===== src/rtl/alu_arbiter_if.sv =====
// Requester/response bundle for alu_arbiter: two operand ports in, one ID-tagged response out.
// The master side is the requester pair, the slave side is the arbiter.
interface alu_arbiter_if #(parameter int DW = 32);
  logic [1:0]    req_valid;
  logic [1:0]    req_ready;
  logic [DW-1:0] req_A0, req_B0;
  logic [3:0]    req_op0;
  logic [DW-1:0] req_A1, req_B1;
  logic [3:0]    req_op1;
  logic          rsp_valid;
  logic          rsp_ready;
  logic          rsp_id;
  logic [DW-1:0] rsp_dout;
  logic          rsp_zero;
  logic          rsp_err;

  modport master (
    output req_valid, req_A0, req_B0, req_op0, req_A1, req_B1, req_op1, rsp_ready,
    input  req_ready, rsp_valid, rsp_id, rsp_dout, rsp_zero, rsp_err
  );

  modport slave (
    input  req_valid, req_A0, req_B0, req_op0, req_A1, req_B1, req_op1, rsp_ready,
    output req_ready, rsp_valid, rsp_id, rsp_dout, rsp_zero, rsp_err
  );
endinterface


===== src/rtl/alu_arbiter.sv =====
// Round-robin sharing of one combinational ALU between two requesters, one op in flight.
// Optional ALU_ARB_OPCHECK_EN: illegal opcodes are masked to 0000 and reported via rsp_err.
module alu_arbiter #(
  parameter int DW = 32,
  parameter int CW = 16
) (
  input  logic          clk,
  input  logic          rst,
  alu_arbiter_if.slave  bus,
  output logic [DW-1:0] alu_A,
  output logic [DW-1:0] alu_B,
  output logic [3:0]    alu_op,
  input  logic [DW-1:0] alu_dout,
  input  logic          alu_zero,
  output logic          busy,
  output logic [CW-1:0] op_count
);

  localparam logic [1:0] IDLE = 2'd0;
  localparam logic [1:0] EXEC = 2'd1;
  localparam logic [1:0] RESP = 2'd2;

  typedef struct packed {
    logic [DW-1:0] a;
    logic [DW-1:0] b;
    logic [3:0]    op;
  } req_t;

  logic [1:0]    state;
  logic          last_grant;
  logic          win;
  logic          fire;
  logic          sel_bad;
  logic          bad_q;
  logic [3:0]    sel_op;
  req_t [1:0]    req_in;
  req_t          sel;
  logic          rsp_id_q;
  logic [DW-1:0] rsp_dout_q;
  logic          rsp_zero_q;

  assign req_in[0] = {bus.req_A0, bus.req_B0, bus.req_op0};
  assign req_in[1] = {bus.req_A1, bus.req_B1, bus.req_op1};

  // On a tie the requester that did not win last time goes; otherwise the lone valid one.
  always_comb begin
    win = bus.req_valid[1];
    if (&bus.req_valid) win = ~last_grant;
  end

  assign sel  = req_in[win];
  assign fire = |(bus.req_valid & bus.req_ready);

  assign bus.req_ready = (state == IDLE && |bus.req_valid && !rst) ?
                         (win ? 2'b10 : 2'b01) : 2'b00;

`ifdef ALU_ARB_OPCHECK_EN
  logic err_q;

  function automatic logic op_legal(input logic [3:0] op);
    case (op)
      4'b0000, 4'b0001, 4'b0010, 4'b0110,
      4'b0111, 4'b1100, 4'b1101: op_legal = 1'b1;
      default:                   op_legal = 1'b0;
    endcase
  endfunction

  assign sel_bad     = ~op_legal(sel.op);
  assign bus.rsp_err = err_q;

  always_ff @(posedge clk or posedge rst) begin
    if (rst)                err_q <= 1'b0;
    else if (state == EXEC) err_q <= bad_q;
  end
`else
  assign sel_bad     = 1'b0;
  assign bus.rsp_err = 1'b0;
`endif

  // Illegal opcodes never reach the ALU; it sees a harmless AND instead.
  assign sel_op = sel_bad ? 4'b0000 : sel.op;

  always_ff @(posedge clk or posedge rst) begin
    if (rst) begin
      state      <= IDLE;
      last_grant <= 1'b1;
      alu_A      <= '0;
      alu_B      <= '0;
      alu_op     <= 4'b0000;
      bad_q      <= 1'b0;
      rsp_id_q   <= 1'b0;
      rsp_dout_q <= '0;
      rsp_zero_q <= 1'b0;
      op_count   <= '0;
    end else begin
      case (state)
        IDLE: if (fire) begin
          alu_A      <= sel.a;
          alu_B      <= sel.b;
          alu_op     <= sel_op;
          bad_q      <= sel_bad;
          rsp_id_q   <= win;
          last_grant <= win;
          state      <= EXEC;
        end
        EXEC: begin
          rsp_dout_q <= bad_q ? '0 : alu_dout;
          rsp_zero_q <= bad_q | alu_zero;
          state      <= RESP;
        end
        RESP: if (bus.rsp_ready) begin
          op_count <= op_count + 1'b1;
          alu_A    <= '0;
          alu_B    <= '0;
          alu_op   <= 4'b0000;
          state    <= IDLE;
        end
        default: state <= IDLE;
      endcase
    end
  end

  assign bus.rsp_valid = (state == RESP);
  assign bus.rsp_id    = rsp_id_q;
  assign bus.rsp_dout  = rsp_dout_q;
  assign bus.rsp_zero  = rsp_zero_q;
  assign busy          = (state != IDLE);

endmodule


===== src/flat_wrapper.sv =====
// flat-port wrapper written by rule: the top's interface ports become plain ports
module alu_arbiter_flat 
#(
  parameter int DW = 32,
  parameter int CW = 16
)
  (clk, rst, alu_A, alu_B, alu_op, alu_dout, alu_zero, busy, op_count, bus_req_valid, bus_req_A0, bus_req_B0, bus_req_op0, bus_req_A1, bus_req_B1, bus_req_op1, bus_rsp_ready, bus_req_ready, bus_rsp_valid, bus_rsp_id, bus_rsp_dout, bus_rsp_zero, bus_rsp_err);
  alu_arbiter_if #(.DW(DW)) bus_i ();
  input  logic clk;
  input  logic rst;
  output logic [DW-1:0] alu_A;
  output logic [DW-1:0] alu_B;
  output logic [3:0] alu_op;
  input  logic [DW-1:0] alu_dout;
  input  logic alu_zero;
  output logic busy;
  output logic [CW-1:0] op_count;
  input wire logic [$bits(bus_i.req_valid)-1:0] bus_req_valid;
  input wire logic [$bits(bus_i.req_A0)-1:0] bus_req_A0;
  input wire logic [$bits(bus_i.req_B0)-1:0] bus_req_B0;
  input wire logic [$bits(bus_i.req_op0)-1:0] bus_req_op0;
  input wire logic [$bits(bus_i.req_A1)-1:0] bus_req_A1;
  input wire logic [$bits(bus_i.req_B1)-1:0] bus_req_B1;
  input wire logic [$bits(bus_i.req_op1)-1:0] bus_req_op1;
  input wire logic [$bits(bus_i.rsp_ready)-1:0] bus_rsp_ready;
  output wire logic [$bits(bus_i.req_ready)-1:0] bus_req_ready;
  output wire logic [$bits(bus_i.rsp_valid)-1:0] bus_rsp_valid;
  output wire logic [$bits(bus_i.rsp_id)-1:0] bus_rsp_id;
  output wire logic [$bits(bus_i.rsp_dout)-1:0] bus_rsp_dout;
  output wire logic [$bits(bus_i.rsp_zero)-1:0] bus_rsp_zero;
  output wire logic [$bits(bus_i.rsp_err)-1:0] bus_rsp_err;
  assign bus_i.req_valid = bus_req_valid;
  assign bus_i.req_A0 = bus_req_A0;
  assign bus_i.req_B0 = bus_req_B0;
  assign bus_i.req_op0 = bus_req_op0;
  assign bus_i.req_A1 = bus_req_A1;
  assign bus_i.req_B1 = bus_req_B1;
  assign bus_i.req_op1 = bus_req_op1;
  assign bus_i.rsp_ready = bus_rsp_ready;
  assign bus_req_ready = bus_i.req_ready;
  assign bus_rsp_valid = bus_i.rsp_valid;
  assign bus_rsp_id = bus_i.rsp_id;
  assign bus_rsp_dout = bus_i.rsp_dout;
  assign bus_rsp_zero = bus_i.rsp_zero;
  assign bus_rsp_err = bus_i.rsp_err;
  alu_arbiter #(.DW(DW), .CW(CW)) u_core (.clk(clk), .rst(rst), .bus(bus_i), .alu_A(alu_A), .alu_B(alu_B), .alu_op(alu_op), .alu_dout(alu_dout), .alu_zero(alu_zero), .busy(busy), .op_count(op_count));
endmodule

===== config.mk =====
export PLATFORM = asap7
export DESIGN_NAME = alu_arbiter_flat
export DESIGN_NICKNAME = d
export VERILOG_FILES = /design/src/rtl/alu_arbiter_if.sv /design/src/rtl/alu_arbiter.sv /design/src/flat_wrapper.sv
export SDC_FILE = /design/constraint.sdc
export NUM_CORES = 1
export LEC_CHECK = 0
export ABC_AREA = 1
export ABC_CLOCK_PERIOD_IN_PS = 1100
export BUFFER_PORTS_ARGS = -buffer_cell BUFx3_ASAP7_75t_R
export CORE_AREA = 1.5 1.5 15.1 15.3
export CORNER = WC
export DETAILED_ROUTE_END_ITERATION = 8
export DIE_AREA = 0 0 16.6 16.8
export PLACE_DENSITY = 0.95
export SYNTH_ARGS = -nofsm -noshare
export SYNTH_HDL_FRONTEND = slang
export SYNTH_SLANG_ARGS = --single-unit

===== constraint.sdc =====
# times in ps, capacitances in fF
create_clock -name clk -period 1100 [get_ports clk]
set_clock_uncertainty 10 [all_clocks]
set_input_delay 110 -clock clk [delete_from_list [all_inputs] [get_ports clk]]
set_output_delay 110 -clock clk [all_outputs]
set_load 10 [all_outputs]

==> After elaboration in Yosys (flattened, before gate mapping) <==
Cells that the tools add are included.
Widths: inputs -> output; s select.
{ "totals": {"memories": 0, "rom_bits": 0, "reg_bits": 121, "out_inout_bits": 123, "word_cells": 46, "inputBits": 174, "latchBits": 0, "mem_bits_rw": 0} }
{ "classes": {"shift": 0, "n_mux": 16, "bitwise_logic": 2, "n_lt_le_gt_ge": 1, "mul": 0, "eq_ne": 4, "reduce_logical": 13, "div_mod_pow": 0, "addsub": 1} }
{ "ops": {"columns": ["op", "count"], "rows": [
  ["$mux 68", 2],
  ["$pmux 32 s2", 2],
  ["$mux 32", 3],
  ["$add 16x1->16 const B", 1],
  ["$mux 2", 4],
  ["$mux 4", 2],
  ["$pmux 4 s2", 1],
  ["$reduce_and 2->1", 4],
  ["$pmux 2 s3", 1],
  ["$reduce_bool 2->1", 2],
  ["$reduce_or 2->1", 2],
  ["$reduce_and 3->1", 1],
  ["$and 2x2->2", 1],
  ["$eq 2x1->1 const B", 1],
  ["$eq 2x2->1 const B", 1],
  ["$logic_and 1x1->1", 2],
  ["$logic_not 2->1", 1],
  ["$lt 1x2->1 const B", 1],
  ["$ne 2x1->1 const B", 1],
  ["$ne 2x2->1 const B", 1],
  ["$logic_not 1->1", 1],
  ["$mux 1", 1],
  ["$not 1->1", 1]
]} }

==> Longest topological paths before layout <==
Gate-level depths: netlist of run 1.
{ "depth": {"depth_word": 8, "ltp_mapped": 8, "ltp_nobuf": 6} }

==> Least setup slack after synthesis of run 1 <==
OpenSTA, ideal clock, no wires.
{ "synth_timing": {"path_type": "input -> output", "from": "input rst", "to": "output bus_req_ready[0]", "t_arrival_ps": 499.2, "n_path_buf": 0, "path_stages": 4, "setup_slack_ps": 480.8, "required_ps": 980.0, "cell_sequence": "INVx3 OA21x2 NAND2x2 NOR2x1"} }
{ "synth_via": {"elab_chain_cells": 3} }
{ "synth_rtl": {"columns": ["item", "line", "source"], "rows": [
  ["start, declared", "flat_wrapper.sv:10", "input logic rst;"],
  ["$logic_not 1->1", "alu_arbiter.sv:54", "assign bus.req_ready = (state == IDLE && |bus.req_valid && !rst) ?"],
  ["$logic_and 1x1->1", "alu_arbiter.sv:54", null],
  ["$mux 2", "alu_arbiter.sv:54", null],
  ["end, declared", "flat_wrapper.sv:26", "output wire logic [$bits(bus_i.req_ready)-1:0] bus_req_ready;"]
]} }
No other way between the ends.

==> Worst setup path in the final report of run 1 <==
{ "layout_timing": {"from": "register u_core.state[0]", "to": "output bus_rsp_valid"} }
{ "layout_via": {"elab_chain_cells": 1} }
{ "layout_rtl": {"columns": ["item", "line", "source"], "rows": [
  ["start, declared", "alu_arbiter.sv:29", "logic [1:0] state;"],
  ["start signal, assigned", "alu_arbiter.sv:85", "state <= IDLE;"],
  ["start signal, assigned", "alu_arbiter.sv:104", "state <= EXEC;"],
  ["start signal, assigned", "alu_arbiter.sv:109", "state <= RESP;"],
  ["$eq 2x2->1", "alu_arbiter.sv:123", "assign bus.rsp_valid = (state == RESP);"],
  ["end, declared", "flat_wrapper.sv:27", "output wire logic [$bits(bus_i.rsp_valid)-1:0] bus_rsp_valid;"]
]} }
No other way between the ends.

==> results.cfg, run 1 <==
[critical_path]
path_class = reg -> out
worstReg2RegStart = u_core.state[0]
setup.reg_to_reg.worst_slack_ps = 491
cpMaxStageDelayCell = DFFASRHQNx1
crit_path_cell_trace = NAND2x1 -> BUFx3 -> INVx1 -> BUFx3
max_stage_delay_ps = 125
worstPathArrival_ps = 591
crit_path_frequent_cell = BUFx3
timing.critical_path.to = bus_rsp_valid
critical_path.startpoint = u_core.state[0]
worstRegToRegCells = 6
timing.critical_path.fanout_max = 56
crit_required_ps = 980
regToRegEndpoint = u_core.alu_A[2]
kind_of_end_point_of_the_critical_path = output port
start_kind = flop

[clock_network]
clkSlewWorstSetupHoldPaths_ps = 22
worst_skew_pair.late_latency_ps = 121
postCtsSetupBuffers = 0
cts_hold_buffers = 0
clock_sinks = 121
cts_buffer_count = 17
max-clock-path-buffers = 2
cts_root_buffer = BUFx4
h-tree-depth = 4
clock_tree_from_tritoncts = built
cts_repair_resize_count = 0

[floorplanning]
floorplan.rows = 50
boundaryPins = 297
core_area_um2 = 183
die_outline_width_um = 16.6
fp.dieArea_um2 = 279
initial_utilization_pct = 54.4
height_of_the_chip_um = 16.8

[route]
route.detailed.wl_per_inst_um = 2.11
number_of_antenna_violating_nets_in_the_routed_design = 0
initialDrtViolationCount = 172
route.detailed.vias_per_inst = 6.32
route.final.wire_length_um = 2600
num_vias = 7777
drt_pre_antenna_iters = 4
drc_errors = 0

[global_routing]
globalRouteOverflowTotal = 0
gr-usage-m3_pct = 22.7
busiest_layer = M3
via_count_of_the_first_global_routing_pass = 7576
m4_usage_pct = 4.68
m2_usage_pct = 20.9
grt_use_total_pct = 11.2
grt_first_pass_wirelength_um = 3970
grt_start_max_net_pins = 70

[sta]
drv_slew = 0
setup_viol = 0
finalSetupTns_ps = 0
finalCritPeriodShare_pct = 64.6
tightestPinTransition_ps = 252
timing.final.hold_violations = 0
finalHoldWorstSlack_ps = 6.16
fmaxAchievable_mhz = 1410
rsz0062_at_grt = no
timing.slew.headroom_pct = 21.4
finalWorstSetupSlack_ps = 389
layout_min_cycle_time_ps = 711

[placed_design]
detailedPlace.worstSlack_ps = 444
globalplace.congestion = 0.584
dp_hpwl_um = 2070
port_buffers = 295

[synth]
synthTopCellsByCount = 138 x OAI21x1, 128 x INVx1, 121 x DFFASRHQNx1
mappedNetlistArea_um2 = 99.6
yosys_warnings = 1
number_of_library_cell_types_mapped_by_synthesis = 26
yosys_reg_bits = 121
netlist_instances = 711
synth_largest_type_area_fraction_pct = 46.1
synth.largest_area_cell = DFFASRHQNx1
ys_top_cells_by_area = DFFASRHQNx1 46%, OAI21x1 16%, NAND2x1 7.4%
avgSynthCellArea_um2 = 0.140
synthArstFlopShare_pct = 100
ys.flop_type = DFFASRHQNx1
synth-seq-area-share_pct = 46.1
synth_most_common_cell = OAI21x1

[power]
power_switching_share_pct = 50.5
seq_power_share_pct = 24.9
cell_internal_pwr_uw = 381
p_sw_uw = 391
power_density_over_cell_area_nw_per_um2 = 5720
report.power.total_uw = 774
combPwrFrac_pct = 60.7
power.leakage_uw = 1.41
clkPwrFrac_pct = 14.3
worst_ir_drop_vdd_uv = 1950

[layout]
finalNetCount = 1292
antennaDiodeCount = 0
area_growth_syn_to_layout_pct = 35.9
drive_gt1_share_pct = 38.5

[min_path]
hold_path_class = in -> reg

[flow_run]
max-cap-violations = 0

[run_status]
outcome = finished, final reports clean
-- logic make-up after synthesis --
group                     after synthesis  share of synthesized area [%]
buffers and inverters                 175                           10.7
other                                   2                         0.0878
xor gates and xnor gates               11                           1.77
and+or+nand+nor                       154                           14.4
DFF                                   121                           46.1
AOI/OAI and AO/OA                     248                           27.0
-- per-layer routing --
metal	share of wire, %	up-vias	routed length, um
M1	-	2917	-
M2	29	4000	755
M3	49	629	1270
M4	12	231	309
M5	10	0	268
M6	0	0	0
M7	0	-	0
-- power groups by stage --
stage | combinational, uW | sequential [uW] | clock [uW]
2_1_floorplan | 372 | 191 | 0
4_1_cts | 472 | 193 | 112
6_report | 470 | 193 | 111
3_3_place_gp | 465 | 193 | 0
5_1_grt | 485 | 195 | 116
3_5_place_dp | 470 | 195 | 0
-- how the worst min path moves through the flow --
stage / slack [ps] / depth (start not counted) / end / startpoint
after floorplan: 77 / 1 / u_core.last_grant / u_core.last_grant
after global placement: 82 / 1 / u_core.op_count[9] / u_core.op_count[9]
after detailed placement: 83 / 1 / u_core.last_grant / u_core.last_grant
after CTS: 3 / 2 / u_core.bus.rsp_dout[15] / alu_dout[15]
after global routing: 0.4 / 2 / u_core.bus.rsp_dout[11] / alu_dout[11]
final: 6 / 2 / u_core.bus.rsp_dout[25] / alu_dout[25]
-- stage by stage --
stage	cells	cell area, um^2	utilization (%)
after floorplan	831	105	-
after global placement	1190	130	70.8
after detailed placement	1190	130	70.8
after CTS	1222	135	73.6
after global routing	1231	135	74.0
final	1231	135	74.0
-- cell usage in the layout, fill, tap and decap left out, drive strengths merged --
cell type,Yosys,routed
AND2,6,6
AND3,1,1
AO21,36,36
AOI21,3,3
AOI22,1,1
BUF,44,333
DFFASRHQN,121,121
INV,131,142
NAND2,85,85
NAND3,7,7
NOR2,53,53
NOR3,2,2
OA21,70,70
OAI21,138,138
TIEHI,1,121
TIELO,1,1
XOR2,11,11
-- sequential cells by signal (all words and copies together) (netlist names) --
register	count
u_core.last_grant	1
u_core.alu_B	32
u_core.alu_A	32
u_core.op_count	16
u_core.alu_op	4
u_core.state	2
u_core.bus.rsp_id	1
u_core.bus.rsp_dout	32
u_core.bus.rsp_zero	1
-- worst max-delay path, delay by kind of cell (launching register included) --
| family | cells | cell delay, ps |
|---|---|---|
| flops | 1 | 125 |
| buf+inv | 3 | 236 |
| simple gates | 1 | 100 |
-- layout make-up --
class / instances / area (um^2)
multi-input cells: 413 / 43.0
fillers: 892 / 47.6
tie cells: 122 / 5.34
well taps: 100 / 2.92
clock buffers: 21 / 4.18
inverters: 131 / 5.85
repair buffers: 312 / 27.2
clock inverters: 11 / 1.02
flip-flops and latches: 121 / 45.9
(Power assumes the default switching activity.)
==> run 2, diff against run 1 <==
--- a/config.mk
+++ b/config.mk
@@ -6,13 +6,13 @@
 export NUM_CORES = 1
 export LEC_CHECK = 0
 export ABC_AREA = 1
-export ABC_CLOCK_PERIOD_IN_PS = 1100
+export ABC_CLOCK_PERIOD_IN_PS = 580
 export BUFFER_PORTS_ARGS = -buffer_cell BUFx3_ASAP7_75t_R
-export CORE_AREA = 1.5 1.5 15.1 15.3
+export CORE_AREA = 1.5 1.5 16.4 16.6
 export CORNER = WC
 export DETAILED_ROUTE_END_ITERATION = 8
-export DIE_AREA = 0 0 16.6 16.8
-export PLACE_DENSITY = 0.95
+export DIE_AREA = 0 0 17.9 18.1
+export PLACE_DENSITY = 0.88
 export SYNTH_ARGS = -nofsm -noshare
 export SYNTH_HDL_FRONTEND = slang
 export SYNTH_SLANG_ARGS = --single-unit
==> constraint.sdc (replaced) <==
# times in ps, capacitances in fF
create_clock -name clk -period 580 [get_ports clk]
set_clock_uncertainty 10 [all_clocks]
set_input_delay 58 -clock clk [delete_from_list [all_inputs] [get_ports clk]]
set_output_delay 58 -clock clk [all_outputs]
set_load 10 [all_outputs]
==> run 2 against run 1 <==
  * Global-route usage shrank 0.092 points
  * Utilization fell by 2.3 points
  * Cell count grew 25%
  * Sequential share of layout area down 4.9 points
  * Sequential power grew 90%
  * Critical path type unchanged
  * Worst hold slack lost 3.1 ps
  * First-iteration DRC count decreased by 20%
  * Final area up 17%
==> results.cfg, run 2 (same netlist as run 1, synthesis figures left out) <==
[layout]
final-seq-area_um2 = 45.9
area_growth_syn_to_layout_pct = 58.7
antennaDiodeCount = 0
stdcell_count = 1544
post-route-util_pct = 71.7
area_used_by_multi_input_combinational_logic_um2 = 43.1
drive_gt1_share_pct = 51.6
layout.cells.most_common = BUFx2
fillCellCount = 885
finalNetCount = 1595
mostFrequentLayoutCells = 311 x BUFx2, 300 x BUFx3, 138 x OAI21x1

[placed_design]
detailedPlace.worstSlack_ps = 109
placedCellCount = 1209
dp_hpwl_um = 2050
globalplace.congestion = 0.555
port_buffers = 295

[critical_path]
kind_of_end_point_of_the_critical_path = output port
cpMaxStageDelayCell = DFFASRHQNx1
crit_path_cell_trace = OAI21x1 -> BUFx2 -> NOR2x1 -> BUFx3
critPathTopFamily = buffers and inverters
worstPathArrival_ps = 466
start_kind = flop
path_buf_inv = 2
max_stage_delay_ps = 105
timing.critical_path.fanout_max = 18
path_class = reg -> out
crit_required_ps = 512

[global_routing]
via_count_of_the_first_global_routing_pass = 8972
grt_first_pass_wirelength_um = 4550
grt_use_total_pct = 11.1
grt_start_max_net_pins = 68
globalRouteOverflowTotal = 0

[sta]
finalWorstSetupSlack_ps = 45.8
drv_slew = 0
rsz0062_at_grt = no
layout_min_cycle_time_ps = 534
setup_viol = 0
timing.slew.headroom_pct = 29.7
fmaxAchievable_mhz = 1870
finalSetupTns_ps = 0
tightestPinTransition_ps = 225
finalCritPeriodShare_pct = 92.1
timing.final.hold_violations = 0

[route]
route.detailed.wl_per_inst_um = 2.04
initialDrtViolationCount = 137
routedLengthm2_um = 920
number_of_antenna_violating_nets_in_the_routed_design = 0
m4_wirelength_um = 330
drt_pre_antenna_iters = 5
drc_errors = 0
route.detailed.vias_per_inst = 6.13
m3WireLength_um = 1610
route.final.wire_length_um = 3140
num_vias = 9471

[power]
seq_power_share_pct = 24.0
cell_internal_pwr_uw = 760
p_sw_uw = 763
power_density_over_cell_area_nw_per_um2 = 9640
power.leakage_uw = 1.71
report.power.total_uw = 1520
combPwrFrac_pct = 62.5
worst_ir_drop_vdd_uv = 3660
power_switching_share_pct = 50.0
clkPwrFrac_pct = 13.5

[clock_network]
postCtsSetupBuffers = 0
max-clock-path-buffers = 2
worst_skew_pair.late_latency_ps = 122
clock_tree_from_tritoncts = built
clock_sinks = 121
clkSlewWorstSetupHoldPaths_ps = 21
cts_buffer_count = 17
h-tree-depth = 4
cts_root_buffer = BUFx4

[run_status]
outcome = finished, final reports clean

[floorplanning]
die_outline_width_um = 17.9
boundaryPins = 297
fp.dieArea_um2 = 324
initial_utilization_pct = 45.2
height_of_the_chip_um = 18.1
floorplan.rows = 55
core_area_um2 = 221

[flow_run]
max-cap-violations = 0

[min_path]
hold_path_class = in -> reg
## run 2: cell types whose count changed in the layout (fill, tap and decap cells not counted), sizes merged
cell / change
INV: -3
BUF: +306
## run 2: path summary, 6_finish.rpt
path | startpoint | to | slack [ps] | depth (start not counted)
worst max-delay path | u_core.last_grant | bus_req_ready[1] | 46 | 4
worst min-delay path | bus_req_valid[0] | u_core.last_grant | 3 | 4
worst max register to register | u_core.state[0] | u_core.alu_B[6] | 96 | 6
worst min register to register | u_core.last_grant | u_core.last_grant | 82 | 1
max in group asynchronous | rst | u_core.last_grant | 397 | 5
min in group asynchronous | rst | u_core.alu_A[15] | 48 | 5
## run 2: worst min-delay path, stage by stage
cell     delay (ps)
BUFx3            22
OA21x2           37
NAND2x2          22
AOI21x1          16
## run 2: area by class of cell
| class | instances | area share, % |
|---|---|---|
| Clock buffer | 24 | 2.70 |
| Clock inverter | 8 | 0.461 |
| Inverter | 131 | 3.70 |
| Multi-Input combinational cell | 413 | 27.3 |
| Sequential cell | 121 | 29.0 |
| Tap cell | 110 | 2.03 |
| Tie cell | 122 | 3.38 |
| Timing Repair Buffer | 615 | 31.5 |
## run 2: per-stage QoR
step                hold slack, ps  cell area [um^2]
floorplan                     57.2               105
global placement              68.8               131
detailed placement            69.5               131
CTS                          -42.8               154
global route                0.0192               158
finish                        3.02               158
## run 2: timing repair
| item | CTS | global route |
|---|---|---|
| endpoints found under the setup margin | 0 | 1 |
| endpoints found under the hold margin | 124 | 41 |
| hold buffers | 249 | 54 |
| gates resized for setup | 0 | 1 |
## run 2: power by group through the flow
stage                     sequential, uW  clock, uW  combinational, uW
after floorplan                      363          0                704
after global placement               366          0                886
after detailed placement             368          0                892
after CTS                            364        207                938
after global routing                 370        214                981
final                                366        206                953
## run 2: per-layer routing
metal | track usage (%) | part of all wire (%) | up-vias
M1 | - | - | 3523
M2 | 20.9 | 29 | 4977
M3 | 23.7 | 51 | 732
M4 | 3.94 | 10 | 239
M5 | 5.69 | 8.9 | 0
M6 | 0 | 0 | 0
M7 | 0 | 0 | -
==> run 3, diff against run 2 <==
--- a/config.mk
+++ b/config.mk
@@ -13,6 +13,7 @@
 export DETAILED_ROUTE_END_ITERATION = 8
 export DIE_AREA = 0 0 17.9 18.1
 export PLACE_DENSITY = 0.88
+export RECOVER_POWER = 100
 export SYNTH_ARGS = -nofsm -noshare
 export SYNTH_HDL_FRONTEND = slang
 export SYNTH_SLANG_ARGS = --single-unit
==> run 3 against run 2 <==
  * The run now ends with max-slew violations unresolved
  * Die area did not move
  * First-iteration DRC count fell by 1.5%
  * Wire length rose by 0.25%
  * Utilization fell by 1.0 points
  * Sequential share of layout area rose by 0.43 points
  * Via count barely moved
  * Register-to-register slack got worse by 43 ps
  * Worst setup slack got worse by 9.9 ps
  * Combinational power fell by 4.0%
  * Final area fell by 1.4%
  * Worst hold slack improved by 1.3 ps
  * Sequential power barely moved
  * Critical path type unchanged
==> results.cfg, run 3 (same netlist as run 1, synthesis figures left out) <==
[power]
p_sw_uw = 759
cell_internal_pwr_uw = 726
seq_power_share_pct = 24.6
power_density_over_cell_area_nw_per_um2 = 9540
power_switching_share_pct = 51.1
power.leakage_uw = 1.62
report.power.total_uw = 1490
combPwrFrac_pct = 61.5
clkPwrFrac_pct = 13.9
worst_ir_drop_vdd_uv = 3520

[critical_path]
max_stage_delay_ps = 106
crit_required_ps = 512
start_kind = flop
worstRegToRegCells = 6
crit_path_frequent_cell = BUFx2
regToRegEndpoint = u_core.alu_A[9]
crit_path_cell_trace = OAI21x1 -> BUFx2 -> NOR2x1 -> BUFx2
worstPathArrival_ps = 476
cpMaxStageDelayCell = DFFASRHQNx1
path_class = reg -> out
setup.reg_to_reg.worst_slack_ps = 53
worstReg2RegStart = u_core.last_grant
timing.critical_path.fanout_max = 18
kind_of_end_point_of_the_critical_path = output port

[min_path]
min_from = bus_req_A1[5]
hold-path-endpoint = u_core.alu_A[5]
holdPathStages = 5
hold_path_class = in -> reg

[floorplanning]
floorplan.rows = 55
height_of_the_chip_um = 18.1
core_area_um2 = 221
die_outline_width_um = 17.9
boundaryPins = 297
fp.dieArea_um2 = 324
initial_utilization_pct = 45.2

[run_status]
violations = max-slew violations
outcome = finished, violations left

[route]
m3WireLength_um = 1630
routedLengthm2_um = 930
initialDrtViolationCount = 135
route.detailed.vias_per_inst = 6.13
drt_pre_antenna_iters = 4
m4_wirelength_um = 327
route.detailed.wl_per_inst_um = 2.04
dr.max_layer_used = M5
drc_errors = 0
num_vias = 9463
route.final.wire_length_um = 3150
number_of_antenna_violating_nets_in_the_routed_design = 0

[clock_network]
clkSlewWorstSetupHoldPaths_ps = 23
postCtsSetupBuffers = 0
clock_tree_from_tritoncts = built
worst_skew_pair.late_latency_ps = 123
clock_sinks = 121
max-clock-path-buffers = 2
h-tree-depth = 4
cts_root_buffer = BUFx4
cts_buffer_count = 17

[layout]
fillCellCount = 972
layout.cells.most_common = BUFx2
mostFrequentLayoutCells = 440 x BUFx2, 174 x BUFx3, 138 x OAI21x1
area_growth_syn_to_layout_pct = 56.4
finalNetCount = 1595
finish.instance_area_um2 = 156
antennaDiodeCount = 0
stdcell_count = 1544
drive_gt1_share_pct = 51.3

[placed_design]
placedCellCount = 1209
port_buffers = 295
dp_hpwl_um = 2050
detailedPlace.worstSlack_ps = 109
cell_area_reported_after_detailed_placement_um2 = 131
globalplace.congestion = 0.555

[sta]
timing.slew.headroom_pct = -38.5
layout_min_cycle_time_ps = 544
tightestPinTransition_ps = 443
finalSetupTns_ps = 0
timing.final.hold_violations = 0
rsz0062_at_grt = no
setup_viol = 0
fmaxAchievable_mhz = 1840
drv_slew = 172
finalWorstSetupSlack_ps = 35.9
finalCritPeriodShare_pct = 93.8

[flow_run]
max-cap-violations = 0

[global_routing]
globalRouteOverflowTotal = 0
grt_use_total_pct = 11.1
grt_start_max_net_pins = 68
via_count_of_the_first_global_routing_pass = 8972
grt_first_pass_wirelength_um = 4550
run 3: stage by stage:
step	utilization [%]	hold WS, ps
floorplan	-	57.2
global placement	59.4	68.8
detailed placement	59.4	69.5
CTS	69.9	-42.8
global route	70.7	0.00856
finish	70.7	4.29
run 3: timing repair:
| item | in CTS | in global routing |
|---|---|---|
| hold endpoints to repair | 124 | 41 |
| hold buffers | 249 | 54 |
| gates resized for setup | 0 | 1 |
| setup endpoints to repair | 0 | 1 |
run 3: power groups by stage:
stage | registers, uW | clock network, uW | logic [uW]
global route | 370 | 214 | 942
CTS | 364 | 207 | 938
global placement | 366 | 0 | 886
detailed placement | 368 | 0 | 892
finish | 366 | 206 | 915
floorplan | 363 | 0 | 704
run 3: worst max-delay path by stage:
stage,from,to,slack (ps),cells past startpoint
after global routing,u_core.last_grant,bus_req_ready[1],15,4
after CTS,u_core.state[0],bus_rsp_valid,0.6,3
final,u_core.last_grant,bus_req_ready[1],36,4
after floorplan,rst,u_core.alu_A[0],25,8
after global placement,u_core.state[0],u_core.alu_A[24],118,6
after detailed placement,u_core.state[0],u_core.alu_A[24],109,6
run 3: routing by layer:
metal | up-vias | GRT usage [%]
M5 | 0 | 5.69
M4 | 236 | 3.94
M3 | 756 | 23.7
M2 | 4947 | 20.9
M6 | 0 | 0
M1 | 3524 | -
M7 | - | 0
run 3: area by class of cell:
cell class / instances / area [um^2] / area share, %
inverter: 131 / 5.77 / 3.71
tie: 122 / 5.34 / 3.42
clock buffer: 24 / 4.27 / 2.74
clock inverter: 8 / 0.729 / 0.468
sequential: 121 / 45.9 / 29.4
tap: 110 / 3.21 / 2.06
timing repair buffer: 615 / 47.7 / 30.6
multi-input combinational: 413 / 42.9 / 27.5
run 3: critical path: cells and delay by family, from the launching register on:
family,cells,cell delay (ps)
DFF,1,106
AOI/OAI and AO/OA,1,47
and+or+nand+nor,1,46
buffers and inverters,2,152
